This design was run with modified .lib files in place of the original ASAP7 PDK's. Gate delays, capacitances and power were changed (see the excerpt below), so these are not the results of the original ASAP7. The PDK's .lef, .gds and wire RC files are unchanged.

## src/rtl/hazard_scoreboard_pkg.sv

```systemverilog
// Shared definitions for the hazard scoreboard: operand-select encodings and the
// shadow pipeline stage record.
package hazard_scoreboard_pkg;

  localparam int MAX_REG_W = 8;

  localparam logic [1:0] FWD_EX  = 2'b00;
  localparam logic [1:0] FWD_MEM = 2'b10;
  localparam logic [1:0] FWD_WB  = 2'b01;
  localparam logic [1:0] FWD_RF  = 2'b11;

  typedef logic [1:0] fwd_sel_t;

  typedef struct packed {
    logic                 valid;
    logic                 rf_en;
    logic                 load;
    logic [MAX_REG_W-1:0] dest;
  } stage_rec_t;

  localparam stage_rec_t BUBBLE = '0;

  function automatic logic rec_match(stage_rec_t rec, logic [MAX_REG_W-1:0] src);
    return rec.valid & rec.rf_en & (rec.dest == src);
  endfunction

endpackage

```

## src/rtl/hazard_scoreboard_if.sv

```systemverilog
// ID-stage request signals and hazard/forwarding responses of the scoreboard.
interface hazard_scoreboard_if #(
  parameter int REG_W = 4,
  parameter int CNT_W = 16
);
  logic [REG_W-1:0] id_sa, id_sb, id_sd;
  logic             id_use_a, id_use_b, id_use_d;
  logic             id_valid, id_rf_en, id_load;
  logic [REG_W-1:0] id_dest;
  logic             flush;

  logic [1:0]       fwd_a, fwd_b, fwd_d;
  logic             IF_ID_load, PC_RF_ld, nop_sel, mem_busy;
  logic [CNT_W-1:0] stall_cnt;

  modport master (
    output id_sa, id_sb, id_sd, id_use_a, id_use_b, id_use_d,
           id_valid, id_rf_en, id_load, id_dest, flush,
    input  fwd_a, fwd_b, fwd_d, IF_ID_load, PC_RF_ld, nop_sel, mem_busy, stall_cnt
  );

  modport slave (
    input  id_sa, id_sb, id_sd, id_use_a, id_use_b, id_use_d,
           id_valid, id_rf_en, id_load, id_dest, flush,
    output fwd_a, fwd_b, fwd_d, IF_ID_load, PC_RF_ld, nop_sel, mem_busy, stall_cnt
  );
endinterface

```

## src/rtl/hazard_scoreboard_fwd_select.sv

```systemverilog
// Operand forwarding select for one source specifier; also flags a load in EX
// that this operand depends on. Purely combinational.
module fwd_select
  import hazard_scoreboard_pkg::*;
#(
  parameter int REG_W = 4
) (
  input  logic [REG_W-1:0] src,
  input  logic             use_src,
  input  stage_rec_t       ex,
  input  stage_rec_t       mem,
  input  stage_rec_t       wb,
  input  logic             mem_busy,
  output fwd_sel_t         sel,
  output logic             load_hit
);

  logic [MAX_REG_W-1:0] src_x;
  logic                 live, hit_ex, hit_mem, hit_wb;

  always_comb begin
    src_x   = MAX_REG_W'(src);
    // The all-ones specifier is the PC: it always reads from the register file.
    live    = use_src & ~(&src);
    hit_ex  = live & rec_match(ex, src_x);
    hit_mem = live & rec_match(mem, src_x);
    hit_wb  = live & rec_match(wb, src_x);

    sel = FWD_RF;
    if (hit_ex && !ex.load)
      sel = FWD_EX;
    else if (hit_mem && !mem_busy)
      sel = FWD_MEM;
    else if (hit_wb)
      sel = FWD_WB;

    load_hit = hit_ex & ex.load;
  end

endmodule

```

## src/rtl/hazard_scoreboard.sv

```systemverilog
// Pipeline hazard scoreboard: tracks EX/MEM/WB destinations, selects forwarding
// paths, inserts load-use bubbles and freezes the front end during multi-cycle loads.
module hazard_scoreboard
  import hazard_scoreboard_pkg::*;
#(
  parameter int REG_W   = 4,
  parameter int MEM_LAT = 1,
  parameter int CNT_W   = 16
) (
  input logic          clk,
  input logic          Reset,
  hazard_scoreboard_if.slave bus
);

  localparam int              CD_W    = 3;
  localparam logic [CD_W-1:0] LOAD_CD = CD_W'(MEM_LAT - 1);

  stage_rec_t       ex_q, mem_q, wb_q, id_rec;
  logic [CD_W-1:0]  cd_q;
  logic [CNT_W-1:0] cnt_q;
  logic             squash_q;
  logic             busy, id_live, load_use, stall, nop;
  logic             hit_a, hit_b, hit_d;

  fwd_select #(.REG_W(REG_W)) u_fwd_a (
    .src(bus.id_sa), .use_src(bus.id_use_a), .ex(ex_q), .mem(mem_q), .wb(wb_q),
    .mem_busy(busy), .sel(bus.fwd_a), .load_hit(hit_a)
  );
  fwd_select #(.REG_W(REG_W)) u_fwd_b (
    .src(bus.id_sb), .use_src(bus.id_use_b), .ex(ex_q), .mem(mem_q), .wb(wb_q),
    .mem_busy(busy), .sel(bus.fwd_b), .load_hit(hit_b)
  );
  fwd_select #(.REG_W(REG_W)) u_fwd_d (
    .src(bus.id_sd), .use_src(bus.id_use_d), .ex(ex_q), .mem(mem_q), .wb(wb_q),
    .mem_busy(busy), .sel(bus.fwd_d), .load_hit(hit_d)
  );

  // An instruction fetched under a taken branch reaches ID squashed.
  assign busy     = (cd_q != '0);
  assign id_live  = bus.id_valid & ~squash_q;
  assign load_use = id_live & (hit_a | hit_b | hit_d);
  assign stall    = busy | load_use;
  assign nop      = load_use & ~busy;

  assign bus.IF_ID_load = ~stall;
  assign bus.PC_RF_ld   = ~stall;
  assign bus.nop_sel    = nop;
  assign bus.mem_busy   = busy;
  assign bus.stall_cnt  = cnt_q;

  always_comb begin
    id_rec = BUBBLE;
    if (id_live && !nop) begin
      id_rec.valid = 1'b1;
      id_rec.rf_en = bus.id_rf_en;
      id_rec.load  = bus.id_load;
      id_rec.dest  = MAX_REG_W'(bus.id_dest);
    end
  end

  always_ff @(posedge clk) begin
    if (Reset) begin
      ex_q     <= BUBBLE;
      mem_q    <= BUBBLE;
      wb_q     <= BUBBLE;
      cd_q     <= '0;
      cnt_q    <= '0;
      squash_q <= 1'b0;
    end else begin
      if (!busy) begin
        ex_q  <= id_rec;
        mem_q <= ex_q;
        wb_q  <= mem_q;
        cd_q  <= (ex_q.valid && ex_q.load) ? LOAD_CD : '0;
      end else begin
        wb_q <= BUBBLE;
        cd_q <= cd_q - CD_W'(1);
      end
      // A flush arriving while stalled is dropped; the branch source reissues it.
      if (!stall)
        squash_q <= bus.flush;
      if (stall && (cnt_q != '1))
        cnt_q <= cnt_q + CNT_W'(1);
    end
  end

endmodule

```

## src/flat_wrapper.sv

```systemverilog
// flat-port wrapper written by rule: the top's interface ports become plain ports
module hazard_scoreboard_flat import hazard_scoreboard_pkg::*;
#(
  parameter int REG_W   = 4,
  parameter int MEM_LAT = 1,
  parameter int CNT_W   = 16
)
  (clk, Reset, bus_id_sa, bus_id_sb, bus_id_sd, bus_id_use_a, bus_id_use_b, bus_id_use_d, bus_id_valid, bus_id_rf_en, bus_id_load, bus_id_dest, bus_flush, bus_fwd_a, bus_fwd_b, bus_fwd_d, bus_IF_ID_load, bus_PC_RF_ld, bus_nop_sel, bus_mem_busy, bus_stall_cnt);
  hazard_scoreboard_if #(.REG_W(REG_W), .CNT_W(CNT_W)) bus_i ();
  input logic clk;
  input logic Reset;
  input wire logic [$bits(bus_i.id_sa)-1:0] bus_id_sa;
  input wire logic [$bits(bus_i.id_sb)-1:0] bus_id_sb;
  input wire logic [$bits(bus_i.id_sd)-1:0] bus_id_sd;
  input wire logic [$bits(bus_i.id_use_a)-1:0] bus_id_use_a;
  input wire logic [$bits(bus_i.id_use_b)-1:0] bus_id_use_b;
  input wire logic [$bits(bus_i.id_use_d)-1:0] bus_id_use_d;
  input wire logic [$bits(bus_i.id_valid)-1:0] bus_id_valid;
  input wire logic [$bits(bus_i.id_rf_en)-1:0] bus_id_rf_en;
  input wire logic [$bits(bus_i.id_load)-1:0] bus_id_load;
  input wire logic [$bits(bus_i.id_dest)-1:0] bus_id_dest;
  input wire logic [$bits(bus_i.flush)-1:0] bus_flush;
  output wire logic [$bits(bus_i.fwd_a)-1:0] bus_fwd_a;
  output wire logic [$bits(bus_i.fwd_b)-1:0] bus_fwd_b;
  output wire logic [$bits(bus_i.fwd_d)-1:0] bus_fwd_d;
  output wire logic [$bits(bus_i.IF_ID_load)-1:0] bus_IF_ID_load;
  output wire logic [$bits(bus_i.PC_RF_ld)-1:0] bus_PC_RF_ld;
  output wire logic [$bits(bus_i.nop_sel)-1:0] bus_nop_sel;
  output wire logic [$bits(bus_i.mem_busy)-1:0] bus_mem_busy;
  output wire logic [$bits(bus_i.stall_cnt)-1:0] bus_stall_cnt;
  assign bus_i.id_sa = bus_id_sa;
  assign bus_i.id_sb = bus_id_sb;
  assign bus_i.id_sd = bus_id_sd;
  assign bus_i.id_use_a = bus_id_use_a;
  assign bus_i.id_use_b = bus_id_use_b;
  assign bus_i.id_use_d = bus_id_use_d;
  assign bus_i.id_valid = bus_id_valid;
  assign bus_i.id_rf_en = bus_id_rf_en;
  assign bus_i.id_load = bus_id_load;
  assign bus_i.id_dest = bus_id_dest;
  assign bus_i.flush = bus_flush;
  assign bus_fwd_a = bus_i.fwd_a;
  assign bus_fwd_b = bus_i.fwd_b;
  assign bus_fwd_d = bus_i.fwd_d;
  assign bus_IF_ID_load = bus_i.IF_ID_load;
  assign bus_PC_RF_ld = bus_i.PC_RF_ld;
  assign bus_nop_sel = bus_i.nop_sel;
  assign bus_mem_busy = bus_i.mem_busy;
  assign bus_stall_cnt = bus_i.stall_cnt;
  hazard_scoreboard #(.REG_W(REG_W), .MEM_LAT(MEM_LAT), .CNT_W(CNT_W)) u_core (.clk(clk), .Reset(Reset), .bus(bus_i));
endmodule
```

## config.mk

```make
export PLATFORM = asap7
export DESIGN_NAME = hazard_scoreboard_flat
export DESIGN_NICKNAME = d
export VERILOG_FILES = /design/src/rtl/hazard_scoreboard_pkg.sv /design/src/rtl/hazard_scoreboard_if.sv /design/src/rtl/hazard_scoreboard_fwd_select.sv /design/src/rtl/hazard_scoreboard.sv /design/src/flat_wrapper.sv
export SDC_FILE = /design/constraint.sdc
export NUM_CORES = 1
export LEC_CHECK = 0
export BC_NLDM_LIB_FILES = /design/modified/asap7sc7p5t_AO_RVT_FF_nldm_211120.lib /design/modified/asap7sc7p5t_INVBUF_RVT_FF_nldm_220122.lib /design/modified/asap7sc7p5t_OA_RVT_FF_nldm_211120.lib /design/modified/asap7sc7p5t_SIMPLE_RVT_FF_nldm_211120.lib /design/modified/asap7sc7p5t_SEQ_RVT_FF_nldm_220123.lib
export BUFFER_PORTS_ARGS = -buffer_cell BUFx4_ASAP7_75t_R
export CAP_MARGIN = 25
export CORE_UTILIZATION = 59
export CORNER = BC
export CTS_BUF_LIST = BUFx8_ASAP7_75t_R
export CTS_CLUSTER_DIAMETER = 8
export DETAILED_ROUTE_END_ITERATION = 10
export PLACE_DENSITY = 0.84
export SLEW_MARGIN = 5
export SYNTH_ARGS = -nofsm -noshare
export SYNTH_HDL_FRONTEND = slang
export SYNTH_HIERARCHICAL = 1
export SYNTH_MINIMUM_KEEP_SIZE = 0
export SYNTH_SLANG_ARGS = --single-unit
```

## constraint.sdc

```tcl
# times in ps, capacitances in fF
create_clock -name clk -period 320 [get_ports clk]
set_clock_uncertainty 15 [all_clocks]
set_input_delay 48 -clock clk [delete_from_list [all_inputs] [get_ports clk]]
set_output_delay 48 -clock clk [all_outputs]
set_load 2 [all_outputs]
```

## asap7_excerpts/config.mk

```make
# From asap7/config.mk (excerpt)
# The design's config.mk overrides what is set with ?=.
export DONT_USE_CELLS          = *x1p*_ASAP7* *xp*_ASAP7*
export DONT_USE_CELLS          += SDF* ICG*
export IO_PLACER_H             ?= M4
export IO_PLACER_V             ?= M5
export MIN_ROUTING_LAYER       ?= M2
export MIN_CLK_ROUTING_LAYER   ?= M4
export MAX_ROUTING_LAYER       ?= M7
```

## asap7_excerpts/tech.lef

```lef
# From asap7/lef/asap7_tech_1x_201209.lef (excerpt)
LAYER M2
  TYPE ROUTING ;
  DIRECTION HORIZONTAL ;
  WIDTH 0.018 ;
  PITCH 0.045 0.036 ;
END M2
LAYER M3
  TYPE ROUTING ;
  DIRECTION VERTICAL ;
  PITCH 0.036 ;
  WIDTH 0.018 ;
END M3
LAYER M4
  TYPE ROUTING ;
  DIRECTION HORIZONTAL ;
  PITCH 0.048 ;
  WIDTH 0.024 ;
END M4
LAYER M5
  TYPE ROUTING ;
  DIRECTION VERTICAL ;
  PITCH 0.048 ;
  WIDTH 0.024 ;
END M5
LAYER M6
  TYPE ROUTING ;
  DIRECTION HORIZONTAL ;
  PITCH 0.064 ;
  WIDTH 0.032 ;
END M6
LAYER M7
  TYPE ROUTING ;
  DIRECTION VERTICAL ;
  PITCH 0.064 ;
  WIDTH 0.032 ;
  TYPE ROUTING ;
  DIRECTION VERTICAL ;
END M7
# From asap7/lef/asap7sc7p5t_28_R_1x_220121a.lef (excerpt)
SITE asap7sc7p5t
  CLASS CORE ;
  SIZE 0.054 BY 0.270 ;
END asap7sc7p5t
```

## asap7_excerpts/setRC.tcl

```tcl
# From asap7/setRC.tcl (excerpt)
# Resistance in kohm and capacitance in fF, per um of wire. Final timing uses extracted values instead.
set_layer_rc -layer M2 -resistance 4.62311E-02 -capacitance 1.84542E-01
set_layer_rc -layer M3 -resistance 3.63251E-02 -capacitance 1.53955E-01
set_layer_rc -layer M4 -resistance 2.03083E-02 -capacitance 1.89434E-01
set_layer_rc -layer M5 -resistance 1.93005E-02 -capacitance 1.71593E-01
set_layer_rc -layer M6 -resistance 1.18619E-02 -capacitance 1.76146E-01
set_layer_rc -layer M7 -resistance 1.25311E-02 -capacitance 1.47030E-01
set_wire_rc -signal -resistance 3.23151E-02 -capacitance 1.73323E-01
set_wire_rc -clock -resistance 5.13971E-02 -capacitance 1.44549E-01
```

## asap7_excerpts/modified/cells.lib

```liberty
/* modified .lib (not the original values) */
/* An excerpt, not the whole library; the values are the modified ones that the flow read. Cells:
   for some kinds of gate, the type with the most instances after synthesis (run 1). It also covers
   part of the worst setup path after layout (run 1). Some of that path's arcs have their delay
   table, with only the index points near the path's slews and loads. Of an arc's conditions, only
   those that set its delay on the path are kept. Further tables are examples, with their first few
   index points only. All files have the units and conditions of the first. Everything else is left
   out. */
/* /design/modified/asap7sc7p5t_AO_RVT_FF_nldm_211120.lib (modified) */
library (asap7sc7p5t_AO_RVT_FF_nldm_211120) {
  delay_model : table_lookup;
  capacitive_load_unit (1,ff);
  leakage_power_unit : "1pW";
  time_unit : "1ps";
  voltage_unit : "1V";
  nom_voltage : 0.77;
  lu_table_template (delay_template_7x7_x1) {
    variable_1 : input_net_transition;
    variable_2 : total_output_net_capacitance;
  }
  cell (AO21x1_ASAP7_75t_R) {
    area : 0.08748;
    pin (Y) {
      direction : output;
      function : "(A1 * A2) + (B)";
      timing () {
        related_pin : "B";
        timing_sense : positive_unate;
        timing_type : combinational;
        when : "(!A1 * A2)";
        cell_fall (delay_template_7x7_x1) {
          index_1 ("5, 10, 20");
          index_2 ("0.72, 1.44");
          values ( \
            "22.6287, 25.925", \
            "24.3121, 27.611", \
            "27.4658, 30.7975" \
          );
        }
      }
    }
    pin (A1) {
      direction : input;
      capacitance : 0.539407;
    }
    pin (A2) {
      direction : input;
      capacitance : 0.551731;
    }
    pin (B) {
      direction : input;
      capacitance : 0.551983;
    }
  }
  cell (AO32x1_ASAP7_75t_R) {
    area : 0.11664;
    leakage_power () {
      value : 133.731;
    }
    pin (Y) {
      direction : output;
      function : "(A1 * A2 * A3) + (B1 * B2)";
    }
    pin (A1) {
      direction : input;
      capacitance : 0.483662;
    }
    pin (A2) {
      direction : input;
      capacitance : 0.408671;
    }
    pin (A3) {
      direction : input;
      capacitance : 0.45018;
    }
    pin (B1) {
      direction : input;
      capacitance : 0.422741;
    }
    pin (B2) {
      direction : input;
      capacitance : 0.385487;
    }
  }
}
/* /design/modified/asap7sc7p5t_INVBUF_RVT_FF_nldm_220122.lib (modified) */
library (asap7sc7p5t_INVBUF_RVT_FF_nldm_211120) {
  lu_table_template (delay_template_7x7_x1) {
    variable_1 : input_net_transition;
    variable_2 : total_output_net_capacitance;
  }
  power_lut_template (power_template_7x7_x1) {
    variable_1 : input_transition_time;
    variable_2 : total_output_net_capacitance;
  }
  cell (BUFx2_ASAP7_75t_R) {
    area : 0.0729;
    leakage_power () {
      value : 77.411;
    }
    pin (Y) {
      direction : output;
      function : "A";
    }
    pin (A) {
      direction : input;
      capacitance : 0.41547;
    }
  }
  cell (BUFx3_ASAP7_75t_R) {
    area : 0.08748;
    pin (Y) {
      direction : output;
      function : "A";
      timing () {
        related_pin : "A";
        timing_sense : positive_unate;
        timing_type : combinational;
        cell_fall (delay_template_7x7_x1) {
          index_1 ("5, 10");
          index_2 ("1.44, 2.88");
          values ( \
            "12.5406, 14.1993", \
            "14.2029, 15.8628" \
          );
        }
      }
    }
    pin (A) {
      direction : input;
      capacitance : 0.499329;
    }
  }
  cell (INVx1_ASAP7_75t_R) {
    area : 0.04374;
    leakage_power () {
      value : 47.6197;
    }
    pin (Y) {
      direction : output;
      function : "!A";
      internal_power () {
        related_pin : "A";
        rise_power (power_template_7x7_x1) {
          index_1 ("5, 10");
          index_2 ("0.72, 1.44, 2.88");
          values ( \
            "0.129575, 0.13345, 0.13663", \
            "0.124758, 0.12709, 0.129451" \
          );
        }
      }
    }
    pin (A) {
      direction : input;
      capacitance : 0.492276;
    }
  }
  cell (INVx2_ASAP7_75t_R) {
    area : 0.05832;
    pin (Y) {
      direction : output;
      function : "!A";
      timing () {
        related_pin : "A";
        timing_sense : negative_unate;
        timing_type : combinational;
        cell_rise (delay_template_7x7_x1) {
          index_1 ("5, 10, 20, 40");
          index_2 ("1.44, 2.88, 5.76");
          values ( \
            "4.98898, 6.97182, 10.9177", \
            "6.403, 8.69986, 12.577", \
            "8.42413, 11.4882, 16.1557", \
            "11.1976, 15.2501, 21.5833" \
          );
        }
      }
    }
    pin (A) {
      direction : input;
      capacitance : 0.950724;
    }
  }
}
/* /design/modified/asap7sc7p5t_OA_RVT_FF_nldm_211120.lib (modified) */
library (asap7sc7p5t_OA_RVT_FF_nldm_211120) {
  lu_table_template (delay_template_7x7_x1) {
    variable_1 : input_net_transition;
    variable_2 : total_output_net_capacitance;
  }
  cell (OA211x2_ASAP7_75t_R) {
    area : 0.11664;
    leakage_power () {
      value : 99.9817;
    }
    pin (Y) {
      direction : output;
      function : "(A1 * B * C) + (A2 * B * C)";
      timing () {
        related_pin : "A1";
        timing_sense : positive_unate;
        timing_type : combinational;
        cell_rise (delay_template_7x7_x1) {
          index_1 ("5, 10, 20");
          index_2 ("1.44, 2.88");
          values ( \
            "24.0052, 27.5819", \
            "25.7656, 29.2237", \
            "29.155, 32.6971" \
          );
        }
      }
    }
    pin (A1) {
      direction : input;
      capacitance : 0.432933;
    }
    pin (A2) {
      direction : input;
      capacitance : 0.456335;
    }
    pin (B) {
      direction : input;
      capacitance : 0.349614;
    }
    pin (C) {
      direction : input;
      capacitance : 0.357809;
    }
  }
}
/* /design/modified/asap7sc7p5t_SIMPLE_RVT_FF_nldm_211120.lib (modified) */
library (asap7sc7p5t_SIMPLE_RVT_FF_nldm_250407) {
  lu_table_template (delay_template_7x7) {
    variable_1 : input_net_transition;
    variable_2 : total_output_net_capacitance;
  }
  power_lut_template (power_template_7x7) {
    variable_1 : input_transition_time;
    variable_2 : total_output_net_capacitance;
  }
  cell (AND3x1_ASAP7_75t_R) {
    area : 0.08748;
    cell_leakage_power : 79.3132;
    leakage_power () {
      value : 79.3132;
    }
    pin (Y) {
      direction : output;
      function : "(A * B * C)";
      timing () {
        related_pin : "A";
        timing_sense : positive_unate;
        timing_type : combinational;
        cell_rise (delay_template_7x7) {
          index_1 ("5, 10, 20");
          index_2 ("0.72, 1.44");
          values ( \
            "23.5706, 27.4014", \
            "25.4497, 29.2592", \
            "29.1745, 33.004" \
          );
        }
      }
    }
    pin (A) {
      direction : input;
      capacitance : 0.516124;
    }
    pin (B) {
      direction : input;
      capacitance : 0.483833;
    }
    pin (C) {
      direction : input;
      capacitance : 0.509879;
    }
  }
  cell (NAND2x1_ASAP7_75t_R) {
    area : 0.08748;
    cell_leakage_power : 84.7064;
    leakage_power () {
      value : 84.7064;
    }
    pin (Y) {
      direction : output;
      function : "(!A) + (!B)";
      timing () {
        related_pin : "A";
        timing_sense : negative_unate;
        timing_type : combinational;
        cell_rise (delay_template_7x7) {
          index_1 ("5, 10, 20");
          index_2 ("0.72, 1.44");
          values ( \
            "7.44474, 9.36691", \
            "9.01822, 10.9519", \
            "11.8025, 14.1033" \
          );
        }
      }
    }
    pin (A) {
      direction : input;
      capacitance : 0.809235;
    }
    pin (B) {
      direction : input;
      capacitance : 0.810412;
    }
  }
  cell (NOR2x1_ASAP7_75t_R) {
    area : 0.08748;
    cell_leakage_power : 38.992;
    leakage_power () {
      value : 38.992;
    }
    pin (Y) {
      direction : output;
      function : "(!A * !B)";
    }
    pin (A) {
      direction : input;
      capacitance : 1.12212;
    }
    pin (B) {
      direction : input;
      capacitance : 1.13732;
    }
  }
  cell (NOR3x1_ASAP7_75t_R) {
    area : 0.16038;
    pin (Y) {
      direction : output;
      function : "(!A * !B * !C)";
      timing () {
        related_pin : "A";
        timing_sense : negative_unate;
        timing_type : combinational;
        cell_rise (delay_template_7x7) {
          index_1 ("10, 20, 40");
          index_2 ("0.72, 1.44");
          values ( \
            "7.56404, 9.52434", \
            "9.17729, 11.7578", \
            "11.2988, 14.6148" \
          );
        }
      }
    }
    pin (A) {
      direction : input;
      capacitance : 1.47829;
    }
    pin (B) {
      direction : input;
      capacitance : 1.43838;
    }
    pin (C) {
      direction : input;
      capacitance : 1.39792;
    }
  }
  cell (OR3x1_ASAP7_75t_R) {
    area : 0.08748;
    pin (Y) {
      direction : output;
      function : "(A) + (B) + (C)";
      timing () {
        related_pin : "A";
        timing_sense : positive_unate;
        timing_type : combinational;
        cell_rise (delay_template_7x7) {
          index_1 ("10, 20");
          index_2 ("1.44, 2.88");
          values ( \
            "13.7449, 17.7303", \
            "15.7353, 19.7752" \
          );
        }
      }
    }
    pin (A) {
      direction : input;
      capacitance : 0.594862;
    }
    pin (B) {
      direction : input;
      capacitance : 0.558;
    }
    pin (C) {
      direction : input;
      capacitance : 0.588104;
    }
  }
  cell (OR4x1_ASAP7_75t_R) {
    area : 0.10206;
    cell_leakage_power : 82.631;
    leakage_power () {
      value : 82.631;
    }
    pin (Y) {
      direction : output;
      function : "(A) + (B) + (C) + (D)";
    }
    pin (A) {
      direction : input;
      capacitance : 0.597806;
    }
    pin (B) {
      direction : input;
      capacitance : 0.558417;
    }
    pin (C) {
      direction : input;
      capacitance : 0.557224;
    }
    pin (D) {
      direction : input;
      capacitance : 0.573703;
    }
  }
  cell (TIELOx1_ASAP7_75t_R) {
    area : 0.04374;
    cell_leakage_power : 1.61329;
    leakage_power () {
      value : 1.61329;
    }
    pin (L) {
      direction : output;
      function : "0";
    }
  }
  cell (XOR2x2_ASAP7_75t_R) {
    area : 0.16038;
    cell_leakage_power : 228.694;
    leakage_power () {
      value : 228.694;
    }
    pin (Y) {
      direction : output;
      function : "(A * !B) + (!A * B)";
      timing () {
        related_pin : "A";
        timing_sense : non_unate;
        timing_type : combinational;
        cell_fall (delay_template_7x7) {
          index_1 ("5, 10, 20, 40");
          index_2 ("1.44, 2.88, 5.76");
          values ( \
            "22.1237, 25.1654, 30.165", \
            "23.9358, 26.9748, 31.9723", \
            "27.6954, 30.7183, 35.7125", \
            "34.0559, 37.172, 42.2479" \
          );
        }
      }
      internal_power () {
        related_pin : "B";
        rise_power (power_template_7x7) {
          index_1 ("5, 10");
          index_2 ("1.44, 2.88");
          values ( \
            "1.10267, 1.11418", \
            "1.09223, 1.10607" \
          );
        }
      }
    }
    pin (A) {
      direction : input;
      capacitance : 0.736911;
    }
    pin (B) {
      direction : input;
      capacitance : 0.800488;
    }
  }
}
/* /design/modified/asap7sc7p5t_SEQ_RVT_FF_nldm_220123.lib (modified) */
library (asap7sc7p5t_SEQ_RVT_FF_nldm_220123) {
  lu_table_template (delay_template_7x7) {
    variable_1 : input_net_transition;
    variable_2 : total_output_net_capacitance;
  }
  power_lut_template (passive_power_template_7x1) {
    variable_1 : input_transition_time;
  }
  cell (DFFHQNx1_ASAP7_75t_R) {
    area : 0.2916;
    leakage_power () {
      value : 221.526;
    }
    pin (QN) {
      direction : output;
      function : "IQN";
      timing () {
        related_pin : "CLK";
        timing_sense : non_unate;
        timing_type : rising_edge;
        cell_fall (delay_template_7x7) {
          index_1 ("10, 20, 40");
          index_2 ("0.72, 1.44, 2.88");
          values ( \
            "32.0587, 35.4512, 40.9402", \
            "34.6379, 38.0314, 43.5147", \
            "38.3735, 41.7566, 47.2386" \
          );
        }
      }
    }
    pin (CLK) {
      direction : input;
      capacitance : 0.53767;
      internal_power () {
        when : "(!D * !QN)";
        fall_power (passive_power_template_7x1) {
          index_1 ("5, 10");
          values ( \
            "0.532855, 0.528554" \
          );
        }
      }
    }
    pin (D) {
      direction : input;
      capacitance : 0.639991;
    }
    ff (IQN,IQNN) {
      clocked_on : "CLK";
      next_state : "!D";
    }
  }
}
```

The following results are with the modified .lib, not the original.
### Use of the excerpt's cells after synthesis (run 1)

Instances and area
* INVx1: count 76, area 3.324 um^2
* DFFHQNx1: count 41, area 11.956 um^2
* OR4x1: count 29, area 2.960 um^2
* BUFx2: count 26, area 1.895 um^2
* XOR2x2: count 21, area 3.368 um^2
* NAND2x1: count 18, area 1.575 um^2
* AND3x1: count 17, area 1.487 um^2
* NOR2x1: count 13, area 1.137 um^2
* OA211x2: count 12, area 1.400 um^2
* AO32x1: count 6, area 0.700 um^2
* OR3x1: count 6, area 0.525 um^2
* AO21x1: count 5, area 0.437 um^2
* NOR3x1: count 3, area 0.481 um^2
* BUFx3: count 3, area 0.262 um^2
* INVx2: count 1, area 0.058 um^2
* TIELOx1: count 1, area 0.044 um^2
* types not in the excerpt (19): count 70, area 8.792 um^2
* total: count 348, area 40.401 um^2

### Cell delays on the worst setup path of the routed design (run 1)

Extracted parasitics: loads include the wires, and delays are computed at the effective capacitance, not at the whole load.

* kind: register -> output
* clock arrival at the launching flip-flop: 37.2 ps

Arcs
* DFFHQNx1: arc CLK->QN, edge in and out rise->fall, input wire delay 0.0 ps, input transition 14.4 ps, fanout 1, output load 1.02 fF, cell delay 34.6 ps, output arrival 71.7 ps
* INVx2: arc A->Y, edge in and out fall->rise, input wire delay 0.1 ps, input transition 13.9 ps, fanout 4, output load 3.96 fF, cell delay 11.0 ps, output arrival 82.8 ps
* XOR2x2: arc A->Y, edge in and out rise->fall, input wire delay 0.9 ps, input transition 16.1 ps, fanout 1, output load 0.62 fF, cell delay 24.5 ps, output arrival 108.2 ps
* AO21x1: arc B->Y, edge in and out fall->fall, input wire delay 0.0 ps, input transition 7.6 ps, fanout 1, output load 0.87 fF, cell delay 24.1 ps, output arrival 132.4 ps
* OR4x1: arc A->Y, edge in and out fall->fall, input wire delay 0.1 ps, input transition 12.1 ps, fanout 2, output load 2.52 fF, cell delay 30.1 ps, output arrival 162.6 ps
* NOR3x1: arc A->Y, edge in and out fall->rise, input wire delay 0.4 ps, input transition 20.0 ps, fanout 1, output load 1.17 fF, cell delay 10.7 ps, output arrival 173.7 ps
* OR3x1: arc A->Y, edge in and out rise->rise, input wire delay 0.2 ps, input transition 15.2 ps, fanout 2, output load 1.81 fF, cell delay 15.7 ps, output arrival 189.6 ps
* AO21x2: arc A1->Y, edge in and out rise->rise, input wire delay 0.3 ps, input transition 13.8 ps, fanout 2, output load 2.49 fF, cell delay 27.7 ps, output arrival 217.7 ps
* INVx4: arc A->Y, edge in and out rise->fall, input wire delay 0.2 ps, input transition 17.8 ps, fanout 2, output load 1.20 fF, cell delay 5.3 ps, output arrival 223.2 ps
* BUFx3: arc A->Y, edge in and out fall->fall, input wire delay 0.1 ps, input transition 5.8 ps, fanout 2, output load 1.07 fF, cell delay 12.4 ps, output arrival 235.7 ps
* BUFx4: arc A->Y, edge in and out fall->fall, input wire delay 0.1 ps, input transition 5.3 ps, fanout 1, output load 2.14 fF, cell delay 18.9 ps, output arrival 254.6 ps

* arrival time: 254.8 ps
* required time: 257.0 ps
* setup slack: 2.2 ps

The following results are with the modified .lib, not the original.
==> flow_metrics.tcl, run 1 <==
set metrics [dict create \
    worstPathArrival_ps 255 \
    leakagePower_uw 0.0427 \
    powerDensity_nw_per_um2 7830 \
    drive_gt1_frac 0.347 \
    grt_max_degree 37 \
    ios 51 \
    slowest_stage "DFFHQNx1" \
    worst_slew_pin_slew_ps 83.3 \
    grt_pass1_wl_um 1300 \
    clkLatencyLatePin_ps 37 \
    fin_crit_ps 318 \
    fin_tns_setup_ps 0 \
    min_delay_path_depth 2 \
    netlist_instances 340 \
    cts_tree "done" \
    max_stage_delay_ps 35 \
    final_cell_mix "INVx1 (73), BUFx4 (50), TIELOx1 (48), DFFHQNx1 (39), BUFx3 (30)" \
    drv_cap 0 \
    cp.required_ps 257 \
    drc 0 \
    finalHoldViolCount 0 \
    cts_buffers 5 \
    final_min_period_over_clock_period 0.993 \
    grt_use_total 0.0998 \
    finalMaxSlewViolations 0 \
    fp.dieH_um 10.2 \
    die_area_um2 103 \
    place_area_um2 47.7 \
    cp-startpoint "u_core/ex_q[3]" \
    start_util 0.621 \
    path_cells "INVx2, XOR2x2, AO21x1, OR4x1, NOR3x1, OR3x1, AO21x2, INVx4, BUFx3, BUFx4" \
    critical_path.endpoint_type "primary output" \
    fin_cells 505 \
    worst-setup-path-type "flop to primary output" \
    whs_ps 13.4 \
    start_kind "flop" \
    htreeDepth 2 \
    core_area_um2 63.4 \
    viasPerCell 6.35 \
    first_pass_iters 4 \
    ir_worst_vdd_v 0.00316 \
    relSlewSlack 0.740 \
    grt.overflow.total 0 \
    areaGrowthSynthToFinish_pct 27.7 \
    place_congestion 0.591 \
    clk_pin_slew_ps 14 \
    grt_pass1_vias 2903 \
    synthesis.area_um2 39.4 \
    design_area_um2 50.3 \
    hp-class "primary input to flop" \
    fmax_mhz 3150 \
    rsz0062_at_grt "yes" \
    n_fill_cell 316 \
    die_x_um 10.2 \
    r2r_end "u_core/bus.stall_cnt[14]" \
    cts_sinks 39 \
    drtAntennaViolNets 0 \
    clock_path_buffers 2 \
    worstSetupEndpoint "bus_PC_RF_ld" \
    num_vias 3208 \
    status "finished clean" \
    ff2ff_setup_slack_ps 13 \
    hpwl_um 646 \
    yosysWarnings 36 \
    rows 29 \
    placedCellCount 486 \
    io_buffer_count 50 \
    syn_area_per_cell_um2 0.116 \
    setup_viol 0 \
    final_common_cell "INVx1" \
    reg2reg_depth 12 \
    wire_per_inst_um 1.65 \
    root_buffer "BUFx8" \
    routed_wl_um 831 \
    crit_path_max_fanout 4 \
    antenna_cells 0 \
    drt_iter0_drc 75 \
    fin_nets 471 \
    timing.rr.start "u_core/ex_q[3]" \
]
[registers in the layout (all words and copies together), names as in the netlist]
| register | flops |
|---|---|
| u_core/bus.stall_cnt | 16 |
| u_core/cd_q | 3 |
| u_core/ex_q | 7 |
| u_core/mem_q | 6 |
| u_core/squash_q | 1 |
| u_core/wb_q | 6 |
[power breakdown]
group / switching, uW / internal [uW]
registers: 4.80 / 146
clock network: 75.4 / 48.8
logic: 64.4 / 54.1
total: 145 / 249
[worst min path at each step]
stage,slack [ps],endpoint,start
finish,13,u_core/bus.stall_cnt[15],Reset
global route,13,u_core/bus.stall_cnt[15],Reset
CTS,13,u_core/bus.stall_cnt[15],Reset
detailed placement,23,u_core/cd_q[2],u_core/cd_q[2]
global placement,21,u_core/cd_q[2],u_core/cd_q[2]
floorplan,20,u_core/cd_q[2],u_core/cd_q[2]
[routing by layer]
| layer | vias up | part of all wire | track usage | wire length (um) |
|---|---|---|---|---|
| M1 | 1274 | - | - | - |
| M2 | 1658 | 0.34 | 0.223 | 284 |
| M3 | 233 | 0.50 | 0.206 | 417 |
| M4 | 43 | 0.11 | 0.0298 | 93 |
| M5 | 0 | 0.042 | 0.0235 | 35 |
| M6 | 0 | 0 | 0 | 0 |
| M7 | - | 0 | 0 | 0 |
[final cells by class]
| type | count | area [um2] | share of cell area |
|---|---|---|---|
| repair buffers | 81 | 7.87 | 0.157 |
| multi-input cells | 195 | 22.3 | 0.444 |
| inverters | 76 | 3.46 | 0.0688 |
| clock buffers | 5 | 0.875 | 0.0174 |
| clock inverters | 3 | 0.554 | 0.0110 |
| well taps | 58 | 1.69 | 0.0337 |
| flip-flops and latches | 39 | 11.4 | 0.226 |
| tie cells | 48 | 2.10 | 0.0418 |
[metrics by stage]
stage | util | setup WS [ps] | power (uW)
2_1_floorplan | - | 11.7 | 244
3_3_place_gp | 0.753 | 1.48 | 263
3_5_place_dp | 0.753 | -1.82 | 266
4_1_cts | 0.784 | 0.609 | 389
5_1_grt | 0.792 | -2.27 | 406
6_report | 0.792 | 2.16 | 393
[timing repair]
item / CTS / global route
setup endpoints to repair: 9 / 6
gates resized for setup: 2 / 3
hold buffers: 0 / 0
cloned: 0 / 0
pin swaps: 6 / 10
setup buffers: 6 / 5
[worst max-delay path, delay by kind of cell (launching register included)]
family,cells,cell delay [ps]
AO/OA/AOI/OAI,2,52
XOR/XNOR,1,24
buffers and inverters,4,48
flip-flops,1,35
AND/OR/NAND/NOR,3,57
No activity file was read; power rests on OpenSTA's default activity.
==> run 2: changes to the inputs <==
==> constraint.sdc (replaced) <==
# times in ps, capacitances in fF
create_clock -name clk -period 320 [get_ports clk]
set_clock_uncertainty 15 [all_clocks]
set_input_delay 48 -clock clk [delete_from_list [all_inputs] [get_ports clk]]
set_output_delay 48 -clock clk [all_outputs]
set_load 0.5 [all_outputs]
The following results are with the modified .lib, not the original.
==> flow_metrics.tcl, run 2 (same netlist as run 1, synthesis figures left out) <==
set metrics [dict create \
    design_area_um2 49.3 \
    final_cell_mix "INVx1 (73), BUFx4 (50), TIELOx1 (48), DFFHQNx1 (39), OR4x1 (29)" \
    fmax_mhz 3200 \
    critical_path.endpoint_type "primary output" \
    routed_wl_um 745 \
    min_delay_path_depth 2 \
    drive_gt1_frac 0.338 \
    ir_worst_vdd_v 0.00281 \
    die_x_um 10.2 \
    drtAntennaViolNets 0 \
    clk_pin_slew_ps 13 \
    drt_iter0_drc 61 \
    core_area_um2 63.4 \
    rows 29 \
    worstPathArrival_ps 250 \
    grt_max_degree 37 \
    cts_sinks 39 \
    worst_slew_pin_slew_ps 81.1 \
    finalMaxSlewViolations 0 \
    regArea_um2 11.4 \
    start_kind "flop" \
    io_buffer_count 50 \
    worst-setup-path-type "flop to primary output" \
    viasPerCell 6.10 \
    fin_nets 465 \
    hpwl_um 611 \
    clkLatencyLatePin_ps 36 \
    utilization 0.778 \
    fin_crit_ps 313 \
    areaGrowthSynthToFinish_pct 25.3 \
    num_vias 3045 \
    start_util 0.621 \
    path_cells "AND3x4, INVx5, INVx1, AND4x1, AND5x1, OA33x2, BUFx4" \
    antenna_cells 0 \
    n_fill_cell 345 \
    ios 51 \
    hp-class "primary input to flop" \
    final_common_cell "INVx1" \
    drv_cap 0 \
    crit_path_max_fanout 18 \
    htreeDepth 2 \
    drc 0 \
    status "finished clean" \
    fp.dieH_um 10.2 \
    grt.overflow.total 0 \
    whs_ps 13.9 \
    largest_reg_flops 16 \
    root_buffer "BUFx8" \
    slowest_stage "AND5x1" \
    setup_viol 0 \
    powerDensity_nw_per_um2 7480 \
    multiInputGateArea_um2 22.3 \
    leakagePower_uw 0.0417 \
    cts_tree "done" \
    relSlewSlack 0.747 \
    grt_use_total 0.0905 \
    final_min_period_over_clock_period 0.977 \
    grt_pass1_vias 2777 \
    grt_pass1_wl_um 1200 \
    finalHoldViolCount 0 \
    wire_per_inst_um 1.49 \
    finalPower_uw 369 \
    cts_buffers 5 \
    first_pass_iters 4 \
    max_stage_delay_ps 43 \
    cp.required_ps 257 \
    die_area_um2 103 \
    reg2reg_depth 12 \
    clock_path_buffers 2 \
    place_congestion 0.601 \
    place_area_um2 47.6 \
]
## run 2: final timing paths
check,slack (ps),endpoint,startpoint
setup / recovery,7,bus_fwd_a[1],u_core/cd_q[1]
setup reg to reg,22,u_core/bus.stall_cnt[9],u_core/ex_q[3]
hold reg to reg,22,u_core/cd_q[2],u_core/cd_q[2]
hold / removal,14,u_core/bus.stall_cnt[15],Reset
## run 2: worst max-delay path: cells and delay by family (launching register included)
family | cells | cell delay [ps]
AND/OR/NAND/NOR | 3 | 107
flip-flops | 1 | 41
buffers and inverters | 3 | 38
AO/OA/AOI/OAI | 1 | 27
## run 2: final cells by class
cell class	count	share of cell area
Clock buffer	5	0.0177
Timing Repair Buffer	75	0.148
Multi-Input combinational cell	195	0.453
Clock inverter	3	0.00443
Sequential cell	39	0.231
Inverter	76	0.0698
Tie cell	48	0.0426
Tap cell	58	0.0343
## run 2: report_power, final
group | switching (uW) | internal (uW)
Sequential | 4.82 | 146
Clock | 62.9 | 44.2
Combinational | 59.8 | 51.2
Total | 128 | 241
## run 2: what timing repair did
| action | in CTS | in global routing |
|---|---|---|
| endpoints found under the setup margin | 5 | 5 |
| hold buffers | 0 | 0 |
| resized for setup | 2 | 2 |
| hold endpoints to repair | 0 | 0 |
| setup buffers | 2 | 5 |
| pin swaps | 1 | 10 |
## run 2: stage by stage
stage / worst slack (ps) / instances / TNS, ps
global placement: 1.15 / 485 / 0
floorplan: 13.7 / 387 / 0
CTS: 0.294 / 495 / 0
detailed placement: -1.12 / 485 / -1.12
finish: 7.20 / 499 / 0
global route: -0.521 / 499 / -0.521
## run 2: routing by layer
metal / share of wire / GRT usage / wire [um] / vias up
M1: - / - / - / 1263
M2: 0.37 / 0.212 / 273 / 1546
M3: 0.47 / 0.175 / 353 / 194
M4: 0.11 / 0.0270 / 81 / 42
M5: 0.047 / 0.0269 / 35 / 0
M6: 0 / 0 / 0 / 0
M7: 0 / 0 / 0 / -
